## src/rtl/pkt_con_rx_arb_if.sv

```systemverilog
// Point-to-point inbound link bundle: 7 same-x links and 7 same-y links.
// mst drives flits toward the node; slv consumes them and returns rdy.
interface pkt_con_if #(
    parameter int TYPE_W = 2,
    parameter int ID_W   = 8,
    parameter int FLIT_W = 32
);
    logic [6:0]             x_vld, x_qos, x_rdy;
    logic [6:0][TYPE_W-1:0] x_type;
    logic [6:0][ID_W-1:0]   x_src, x_tgt;
    logic [6:0][FLIT_W-1:0] x_data;

    logic [6:0]             y_vld, y_qos, y_rdy;
    logic [6:0][TYPE_W-1:0] y_type;
    logic [6:0][ID_W-1:0]   y_src, y_tgt;
    logic [6:0][FLIT_W-1:0] y_data;

    modport mst (
        output x_vld, x_qos, x_type, x_src, x_tgt, x_data,
        output y_vld, y_qos, y_type, y_src, y_tgt, y_data,
        input  x_rdy, y_rdy
    );

    modport slv (
        input  x_vld, x_qos, x_type, x_src, x_tgt, x_data,
        input  y_vld, y_qos, y_type, y_src, y_tgt, y_data,
        output x_rdy, y_rdy
    );
endinterface

```

## src/rtl/pkt_con_rx_arb.sv

```systemverilog
// Ejection arbiter: merges 14 inbound links into one stream using two-class
// QoS round-robin with low-class anti-starvation, buffered by a small FIFO.
module pkt_con_rx_arb #(
    parameter int FIFO_DEPTH = 2,
    parameter int STARVE_LIM = 8,
    parameter int TYPE_W     = 2,
    parameter int ID_W       = 8,
    parameter int FLIT_W     = 32
) (
    input  logic              clk,
    input  logic              rst_n,
    pkt_con_if.slv            con,
    output logic              out_vld,
    input  logic              out_rdy,
    output logic              out_qos,
    output logic [TYPE_W-1:0] out_type,
    output logic [ID_W-1:0]   out_src,
    output logic [ID_W-1:0]   out_tgt,
    output logic [FLIT_W-1:0] out_data,
    output logic [3:0]        out_port
);
    localparam int NL = 14;
    localparam int PW = $clog2(FIFO_DEPTH);
    localparam int CW = $clog2(FIFO_DEPTH + 1);

    typedef struct packed {
        logic              qos;
        logic [TYPE_W-1:0] typ;
        logic [ID_W-1:0]   src;
        logic [ID_W-1:0]   tgt;
        logic [FLIT_W-1:0] data;
        logic [3:0]        port;
    } ent_t;

    logic [NL-1:0]             req, qos, hi, lo, cls_req, rdy;
    logic [NL-1:0][TYPE_W-1:0] typ_all;
    logic [NL-1:0][ID_W-1:0]   src_all, tgt_all;
    logic [NL-1:0][FLIT_W-1:0] data_all;

    logic [3:0]    ptr_hi_q, ptr_hi_d, ptr_lo_q, ptr_lo_d;
    logic [3:0]    ptr_sel, gnt_idx, gnt_nxt;
    logic [4:0]    idx;
    logic [7:0]    starve_q, starve_d;
    logic [CW-1:0] cnt_q, cnt_d;
    logic [PW-1:0] rd_q, rd_d, wr_q, wr_d;
    ent_t          mem_q [FIFO_DEPTH];
    ent_t          wr_ent, head;
    logic          space, sel_lo, found, push, pop;

    assign req      = {con.y_vld,  con.x_vld};
    assign qos      = {con.y_qos,  con.x_qos};
    assign typ_all  = {con.y_type, con.x_type};
    assign src_all  = {con.y_src,  con.x_src};
    assign tgt_all  = {con.y_tgt,  con.x_tgt};
    assign data_all = {con.y_data, con.x_data};

    assign hi = req & qos;
    assign lo = req & ~qos;

    // No pop-through: a full FIFO refuses a push even while it is draining.
    assign space   = cnt_q < CW'(FIFO_DEPTH);
    assign sel_lo  = ((starve_q == 8'(STARVE_LIM)) && (|lo)) || ~(|hi);
    assign cls_req = sel_lo ? lo : hi;
    assign ptr_sel = sel_lo ? ptr_lo_q : ptr_hi_q;

    always_comb begin
        found   = 1'b0;
        gnt_idx = ptr_sel;
        idx     = '0;
        for (int k = 0; k < NL; k++) begin
            idx = {1'b0, ptr_sel} + 5'(k);
            if (idx >= 5'(NL)) idx = idx - 5'(NL);
            if (!found && cls_req[idx[3:0]]) begin
                found   = 1'b1;
                gnt_idx = idx[3:0];
            end
        end
    end

    // rdy is masked by rst_n so every link is refused while reset is held.
    assign push    = rst_n && space && found;
    assign pop     = out_vld && out_rdy;
    assign rdy     = push ? (NL'(1) << gnt_idx) : '0;
    assign gnt_nxt = (gnt_idx == 4'(NL - 1)) ? 4'd0 : gnt_idx + 4'd1;

    assign con.x_rdy = rdy[6:0];
    assign con.y_rdy = rdy[13:7];

    function automatic logic [PW-1:0] inc_ptr(input logic [PW-1:0] p);
        return (p == PW'(FIFO_DEPTH - 1)) ? '0 : p + PW'(1);
    endfunction

    always_comb begin
        ptr_hi_d = ptr_hi_q;
        ptr_lo_d = ptr_lo_q;
        if (push) begin
            if (sel_lo) ptr_lo_d = gnt_nxt;
            else        ptr_hi_d = gnt_nxt;
        end

        starve_d = starve_q;
        if (~(|lo))
            starve_d = '0;
        else if (push && sel_lo)
            starve_d = '0;
        else if (push && (starve_q != 8'(STARVE_LIM)))
            starve_d = starve_q + 8'd1;

        cnt_d = cnt_q;
        case ({push, pop})
            2'b10:   cnt_d = cnt_q + CW'(1);
            2'b01:   cnt_d = cnt_q - CW'(1);
            default: cnt_d = cnt_q;
        endcase

        wr_d = push ? inc_ptr(wr_q) : wr_q;
        rd_d = pop  ? inc_ptr(rd_q) : rd_q;
    end

    always_comb begin
        wr_ent      = '0;
        wr_ent.qos  = qos[gnt_idx];
        wr_ent.typ  = typ_all[gnt_idx];
        wr_ent.src  = src_all[gnt_idx];
        wr_ent.tgt  = tgt_all[gnt_idx];
        wr_ent.data = data_all[gnt_idx];
        wr_ent.port = gnt_idx;
    end

    always_ff @(posedge clk or negedge rst_n) begin
        if (!rst_n) begin
            ptr_hi_q <= '0;
            ptr_lo_q <= '0;
            starve_q <= '0;
            cnt_q    <= '0;
            rd_q     <= '0;
            wr_q     <= '0;
            for (int i = 0; i < FIFO_DEPTH; i++) mem_q[i] <= '0;
        end else begin
            ptr_hi_q <= ptr_hi_d;
            ptr_lo_q <= ptr_lo_d;
            starve_q <= starve_d;
            cnt_q    <= cnt_d;
            rd_q     <= rd_d;
            wr_q     <= wr_d;
            if (push) mem_q[wr_q] <= wr_ent;
        end
    end

    assign head     = mem_q[rd_q];
    assign out_vld  = (cnt_q != '0);
    assign out_qos  = head.qos;
    assign out_type = head.typ;
    assign out_src  = head.src;
    assign out_tgt  = head.tgt;
    assign out_data = head.data;
    assign out_port = head.port;
endmodule

```

## src/flat_wrapper.sv

```systemverilog
// flat-port wrapper written by rule: the top's interface ports become plain ports
module pkt_con_rx_arb_flat 
#(
    parameter int FIFO_DEPTH = 2,
    parameter int STARVE_LIM = 8,
    parameter int TYPE_W     = 2,
    parameter int ID_W       = 8,
    parameter int FLIT_W     = 32
)
  (clk, rst_n, out_vld, out_rdy, out_qos, out_type, out_src, out_tgt, out_data, out_port, con_x_vld, con_x_qos, con_x_type, con_x_src, con_x_tgt, con_x_data, con_y_vld, con_y_qos, con_y_type, con_y_src, con_y_tgt, con_y_data, con_x_rdy, con_y_rdy);
  pkt_con_if #(.TYPE_W(TYPE_W), .ID_W(ID_W), .FLIT_W(FLIT_W)) con_i ();
  input  logic clk;
  input  logic rst_n;
  output logic out_vld;
  input  logic out_rdy;
  output logic out_qos;
  output logic [TYPE_W-1:0] out_type;
  output logic [ID_W-1:0] out_src;
  output logic [ID_W-1:0] out_tgt;
  output logic [FLIT_W-1:0] out_data;
  output logic [3:0] out_port;
  input wire logic [$bits(con_i.x_vld)-1:0] con_x_vld;
  input wire logic [$bits(con_i.x_qos)-1:0] con_x_qos;
  input wire logic [$bits(con_i.x_type)-1:0] con_x_type;
  input wire logic [$bits(con_i.x_src)-1:0] con_x_src;
  input wire logic [$bits(con_i.x_tgt)-1:0] con_x_tgt;
  input wire logic [$bits(con_i.x_data)-1:0] con_x_data;
  input wire logic [$bits(con_i.y_vld)-1:0] con_y_vld;
  input wire logic [$bits(con_i.y_qos)-1:0] con_y_qos;
  input wire logic [$bits(con_i.y_type)-1:0] con_y_type;
  input wire logic [$bits(con_i.y_src)-1:0] con_y_src;
  input wire logic [$bits(con_i.y_tgt)-1:0] con_y_tgt;
  input wire logic [$bits(con_i.y_data)-1:0] con_y_data;
  output wire logic [$bits(con_i.x_rdy)-1:0] con_x_rdy;
  output wire logic [$bits(con_i.y_rdy)-1:0] con_y_rdy;
  assign con_i.x_vld = con_x_vld;
  assign con_i.x_qos = con_x_qos;
  assign con_i.x_type = con_x_type;
  assign con_i.x_src = con_x_src;
  assign con_i.x_tgt = con_x_tgt;
  assign con_i.x_data = con_x_data;
  assign con_i.y_vld = con_y_vld;
  assign con_i.y_qos = con_y_qos;
  assign con_i.y_type = con_y_type;
  assign con_i.y_src = con_y_src;
  assign con_i.y_tgt = con_y_tgt;
  assign con_i.y_data = con_y_data;
  assign con_x_rdy = con_i.x_rdy;
  assign con_y_rdy = con_i.y_rdy;
  pkt_con_rx_arb #(.FIFO_DEPTH(FIFO_DEPTH), .STARVE_LIM(STARVE_LIM), .TYPE_W(TYPE_W), .ID_W(ID_W), .FLIT_W(FLIT_W)) u_core (.clk(clk), .rst_n(rst_n), .con(con_i), .out_vld(out_vld), .out_rdy(out_rdy), .out_qos(out_qos), .out_type(out_type), .out_src(out_src), .out_tgt(out_tgt), .out_data(out_data), .out_port(out_port));
endmodule
```

## config.mk

```make
export PLATFORM = asap7
export DESIGN_NAME = pkt_con_rx_arb_flat
export DESIGN_NICKNAME = d
export VERILOG_FILES = /design/src/rtl/pkt_con_rx_arb_if.sv /design/src/rtl/pkt_con_rx_arb.sv /design/src/flat_wrapper.sv
export SDC_FILE = /design/constraint.sdc
export NUM_CORES = 1
export LEC_CHECK = 0
export ABC_AREA = 1
export BUFFER_PORTS_ARGS = -buffer_cell BUFx4_ASAP7_75t_R
export CORE_MARGIN = 0.75
export CORE_UTILIZATION = 29
export CORNER = TC
export CTS_CLUSTER_SIZE = 28
export DETAILED_ROUTE_END_ITERATION = 7
export PLACE_DENSITY = 0.51
export SETUP_SLACK_MARGIN = 5.0
export SLEW_MARGIN = 20
export SYNTH_ARGS = -nofsm -noshare
export SYNTH_HDL_FRONTEND = slang
export SYNTH_SLANG_ARGS = --single-unit
```

## constraint.sdc

```tcl
# times in ps, capacitances in fF
create_clock -name clk -period 1230 [get_ports clk]
set_input_delay 123 -clock clk [delete_from_list [all_inputs] [get_ports clk]]
set_output_delay 123 -clock clk [all_outputs]
set_load 0.5 [all_outputs]
```

* After elaboration in Yosys (flattened, before gate mapping)
Index checks and enable logic that the tools add are counted.
Widths: inputs -> output; s select.
** Operators by class
- Shift operators :: 1
- Mux-type cells :: 96
- Equality and inequality tests :: 6
- Reductions and logical operators :: 40
- $lt $le $gt $ge :: 33
- Add/sub/neg operators :: 33
- Bitwise logic cells :: 7
** Operator list (count)
- $mux 55 :: 4
- $bmux 32 s4 :: 1
- $mux 4 :: 30
- $bwmux 110 :: 1
- $lt 4x5->1 const B :: 15
- $ge 5x4->1 const B :: 13
- $bmux 8 s4 :: 2
- $bmux 1 s4 :: 15
- $sub 4x4->4 const B :: 14
- $demux 55 s1 :: 1
- $mux 8 :: 5
- $mux 32 :: 1
- $mux 1 :: 31
- $add 4x4->5 const B :: 6
- $and 14x14->14 :: 2
- $mux 14 :: 2
- $reduce_or 14->1 :: 2
- $add 4x3->5 const B :: 4
- $logic_and 1x1->1 :: 20
- $not 14->14 :: 1
- $shl 1x4->14 const A :: 1
- $logic_not 1->1 :: 13
- $add 4x2->5 const B :: 2
- $add 8x1->8 const B :: 1
- 23 further kinds :: 29
** Storage, ports and cells
- Output and inout bits :: 70
- Word-level logic and storage cells :: 234
- Bits in registers :: 130

* Logic depth before layout (Yosys ltp)
- Depth after elaboration :: 55
- Gate-level depth with buffers :: 37
- Gate-level depth less buffers :: 34

* Worst setup path after synthesis
Ideal clock, no wire load.
- Kind :: in2out
- Start :: input port con_y_qos[4]
- End :: output port con_x_rdy[1]
- Setup slack :: 221.0 ps
- Data required time :: 1107.0 ps
- Stages :: 32
- Data arrival time :: 886.0 ps
- Cells stage by stage :: INVx1 -> NAND2x1 -> NAND2x1 -> NOR2x1 -> NAND2x1 -> OAI21x1 -> NAND2x2 -> NAND2x1 -> NAND2x2 -> NOR2x2 -> BUFx3 -> XOR2x2 -> OA21x2 -> AOI21x1 -> INVx1 -> OAI21x1 -> NAND3x2 -> NOR3x2 -> NAND3x2 -> NOR3x2 -> NAND2x2 -> NOR2x1 -> NAND3x2 -> OA21x2 -> INVx1 -> OAI21x1 -> BUFx3 -> BUFx4f -> BUFx3 -> NAND2x1 -> INVx1 -> AND3x1
** Between the ends
- Cells in the longest elaborated chain, start to end :: 52
- Elaborated cells on any way between the ends :: 150
- Classes of those cells :: 27 x add/sub; 14 x order compare; 1 x shift; 73 x mux; 4 x bitwise; 31 x reduce/logical
** RTL lines
- start: declaration :: line flat_wrapper.sv:29 : input wire logic [$bits(con_i.y_qos)-1:0] con_y_qos;
- parallel branches: the longest is 51 deep, another holds $add 4x1->5
- $mux 14 (*) :: line pkt_con_rx_arb.sv:83 : assign rdy = push ? (NL'(1) << gnt_idx) : '0;
- end: declaration :: line flat_wrapper.sv:34 : output wire logic [$bits(con_i.x_rdy)-1:0] con_x_rdy;
Every way passes the cells marked *. The select of a mux whose other input is x is not followed.

* Worst setup path after layout
- Start :: input port con_y_vld[2]
- End :: output port con_y_rdy[2]
** Between the ends
- Cells in the longest elaborated chain, start to end :: 51
- Elaborated cells on any way between the ends :: 149
- Classes of those cells :: 27 x add/sub; 14 x order compare; 1 x shift; 73 x mux; 3 x bitwise; 31 x reduce/logical
** RTL lines
- start: declaration :: line flat_wrapper.sv:28 : input wire logic [$bits(con_i.y_vld)-1:0] con_y_vld;
- parallel branches: the longest is 50 deep, another holds $add 4x1->5
- $mux 14 (*) :: line pkt_con_rx_arb.sv:83
- end: declaration :: line flat_wrapper.sv:35 : output wire logic [$bits(con_i.y_rdy)-1:0] con_y_rdy;
Marked as above.

==> results.sh <==
export IMPL_status="complete, no violations"
export IMPL_cts_setup_buffers=0
export IMPL_max_freq_mhz=853
export IMPL_synthesis_instances=4035
export IMPL_ys_ff_latch=130
export IMPL_via_per_inst=7.23
export IMPL_setup_viol=0
export IMPL_required_ps=1107
export IMPL_yosys_area_top_type="NOR2x1"
export IMPL_setup_slack_ps=57.4
export IMPL_relSlewSlack=0.210
export IMPL_wl_m2_mm=6.24
export IMPL_clkTransAtPathRegs_ps=13
export IMPL_synthMostInstantiatedCell="INVx1"
export IMPL_core_area_mm2=0.00142
export IMPL_criticalPathCategory="input pin to output port"
export IMPL_grt_usage=0.121
export IMPL_cts_sinks=130
export IMPL_finalNetCount=5515
export IMPL_hold_viol=0
export IMPL_min_period_over_period=0.953
export IMPL_critPathMaxFanout=14
export IMPL_wl_m4_mm=1.62
export IMPL_rsz0062_at_grt="no"
export IMPL_grt_pass1_wl_mm=22.6
export IMPL_fin_crit_ps=1173
export IMPL_worst_path_max_delay_cell="NOR2x2"
export IMPL_async_flop_share=1.00
export IMPL_antennaDiodeCount=0
export IMPL_floorplan_rows=139
export IMPL_clock_latency_ps=90
export IMPL_maxCapViolCount=0
export IMPL_cts_root_buf="BUFx8"
export IMPL_cts_buffers=17
export IMPL_syn_area_um2=416
export IMPL_hold_class="input pin to asynchronous set/reset pin"
export IMPL_yosysUniqueCellTypes=35
export IMPL_die_h_um=39.4
export IMPL_drc=0
export IMPL_grt_overflow=0
export IMPL_crit_top_cell="NAND2x2"
export IMPL_ys_flop_type="DFFASRHQNx1"
export IMPL_synth_top_cells_by_area="NOR2x1 17%, AOI21x1 13%, AOI211x1 13%"
export IMPL_critical_path_max_stage_delay_ps=46
export IMPL_drive_gt1_frac=0.227
export IMPL_drt_iter0_markers=548
export IMPL_worstMarginPinSlew_ps=253
export IMPL_fin_tns_setup_ps=0
export IMPL_grt_max_degree=94
export IMPL_ctsResizeCount=0
export IMPL_dpl_hpwl_mm=12.7
export IMPL_cts_tree="done"
export IMPL_start_kind="input pin"
export IMPL_globalplace_congestion=0.601
export IMPL_die_area_mm2=0.00155
export IMPL_critPathArrivalTime_ps=1050
export IMPL_ioPinCount=801
export IMPL_yosys_area_top_type_share=0.165
export IMPL_syn_to_final_growth_pct=23.2
export IMPL_routed_via_count=37200
export IMPL_slew_violations=0
export IMPL_dp_slack_ps=44.1
export IMPL_portBuffers=800
export IMPL_cp_end_kind="output port"
export IMPL_nFillCells=7504
export IMPL_first_global_vias=33600
export IMPL_initial_core_util=0.293
export IMPL_multi_input_area_um2=305
export IMPL_ys_seq_area_frac=0.119
export IMPL_postRouteAntennaNets=0
export IMPL_holdBufCountCts=0
export IMPL_dr_wl_m3_mm=7.18
export IMPL_wirelength_mm=16.0
export IMPL_first_pass_iters=4
export IMPL_synth_common_cells="821 x INVx1, 786 x NOR2x1, 481 x AOI21x1"
export IMPL_clk_path_buf_depth=2
export IMPL_cts_max_level=4
export IMPL_synth_avg_cell_area_um2=0.103
export IMPL_die_w_um=39.4
export IMPL_seq_area_um2=49.3
export IMPL_wire_per_inst_um=3.12
export IMPL_clock_skew_ps=16.2
export IMPL_yosysWarnings=1
==> worst max-delay path: cells and delay by family <==
| family | cells | cell delay [ps] |
|---|---|---|
| AO/OA/AOI/OAI | 4 | 109 |
| AND/OR/NAND/NOR | 20 | 620 |
| buffers and inverters | 6 | 178 |
==> cell usage in the layout, fill, tap and decap left out, types with 7 or more instances in the layout <==
cell type and n:
AND2x2 43, AND3x1 22, AO21x1 224, AOI211x1 308, AOI21x1 481, BUFx10 11
BUFx16f 18, BUFx24 8, BUFx3 68, BUFx4 800, BUFx6f 29, DFFASRHQNx1 130
INVx1 819, NAND2x1 311, NAND2x2 12, NAND3x1 71, NOR2x1 786, NOR2x2 8
NOR3x1 9, OA211x2 7, OA21x2 37, OAI21x1 398, TIEHIx1 130, XOR2x2 9
==> per-stage QoR <==
step	hold slack [ps]	instances	util	area, µm²
after floorplan	62.3	4164	-	421
after detailed placement	68.9	5097	0.353	500
after global placement	68.7	5096	0.352	500
final	54.4	5145	0.361	512
after global routing	48.6	5145	0.361	512
after CTS	51.2	5129	0.358	507
==> layer usage <==
layer	GRT usage	part of all wire
M7	0	0
M5	0.0445	0.061
M4	0.0457	0.10
M6	0	0.00019
M2	0.280	0.39
M3	0.225	0.45
==> state kept, by name, indices dropped and copies added, names as in the netlist <==
| signal | flops |
|---|---|
| u_core.mem_q | 110 |
| u_core.cnt_q | 2 |
| u_core.wr_q | 1 |
| u_core.starve_q | 8 |
| u_core.rd_q | 1 |
| u_core.ptr_lo_q | 4 |
| u_core.ptr_hi_q | 4 |
==> final cells by class <==
type / instances / area share
clock inverter: 9 / 0.00168
tap: 348 / 0.0198
clock buffer: 23 / 0.0121
sequential: 130 / 0.0963
inverter: 828 / 0.0713
timing repair buffer: 918 / 0.192
tie: 130 / 0.0111
multi-input combinational: 2759 / 0.596
==> path summary, 6_finish.rpt <==
kind                            slack, ps                from          endpoint  cells past startpoint
worst min register to register         69    u_core.mem_q[64]  u_core.mem_q[64]                      2
max in group asynchronous            1047               rst_n  u_core.mem_q[45]                      2
min in group clk                       69    u_core.mem_q[64]  u_core.mem_q[64]                      2
worst max-delay path                   57        con_y_vld[2]      con_y_rdy[2]                     30
worst min-delay path                   54               rst_n  u_core.mem_q[18]                      1
worst max register to register        168  u_core.starve_q[6]  u_core.mem_q[37]                     32
==> logic make-up after synthesis <==
| logic type | synth area share |
|---|---|
| DFF | 0.119 |
| and+or+nand+nor | 0.290 |
| AOI/OAI and AO/OA | 0.439 |
| other | 0.000105 |
| buffers and inverters | 0.148 |
| xor gates and xnor gates | 0.00463 |
Power is not shown: default switching activity piles up to over one toggle a cycle in this logic, so the estimate is an artifact.
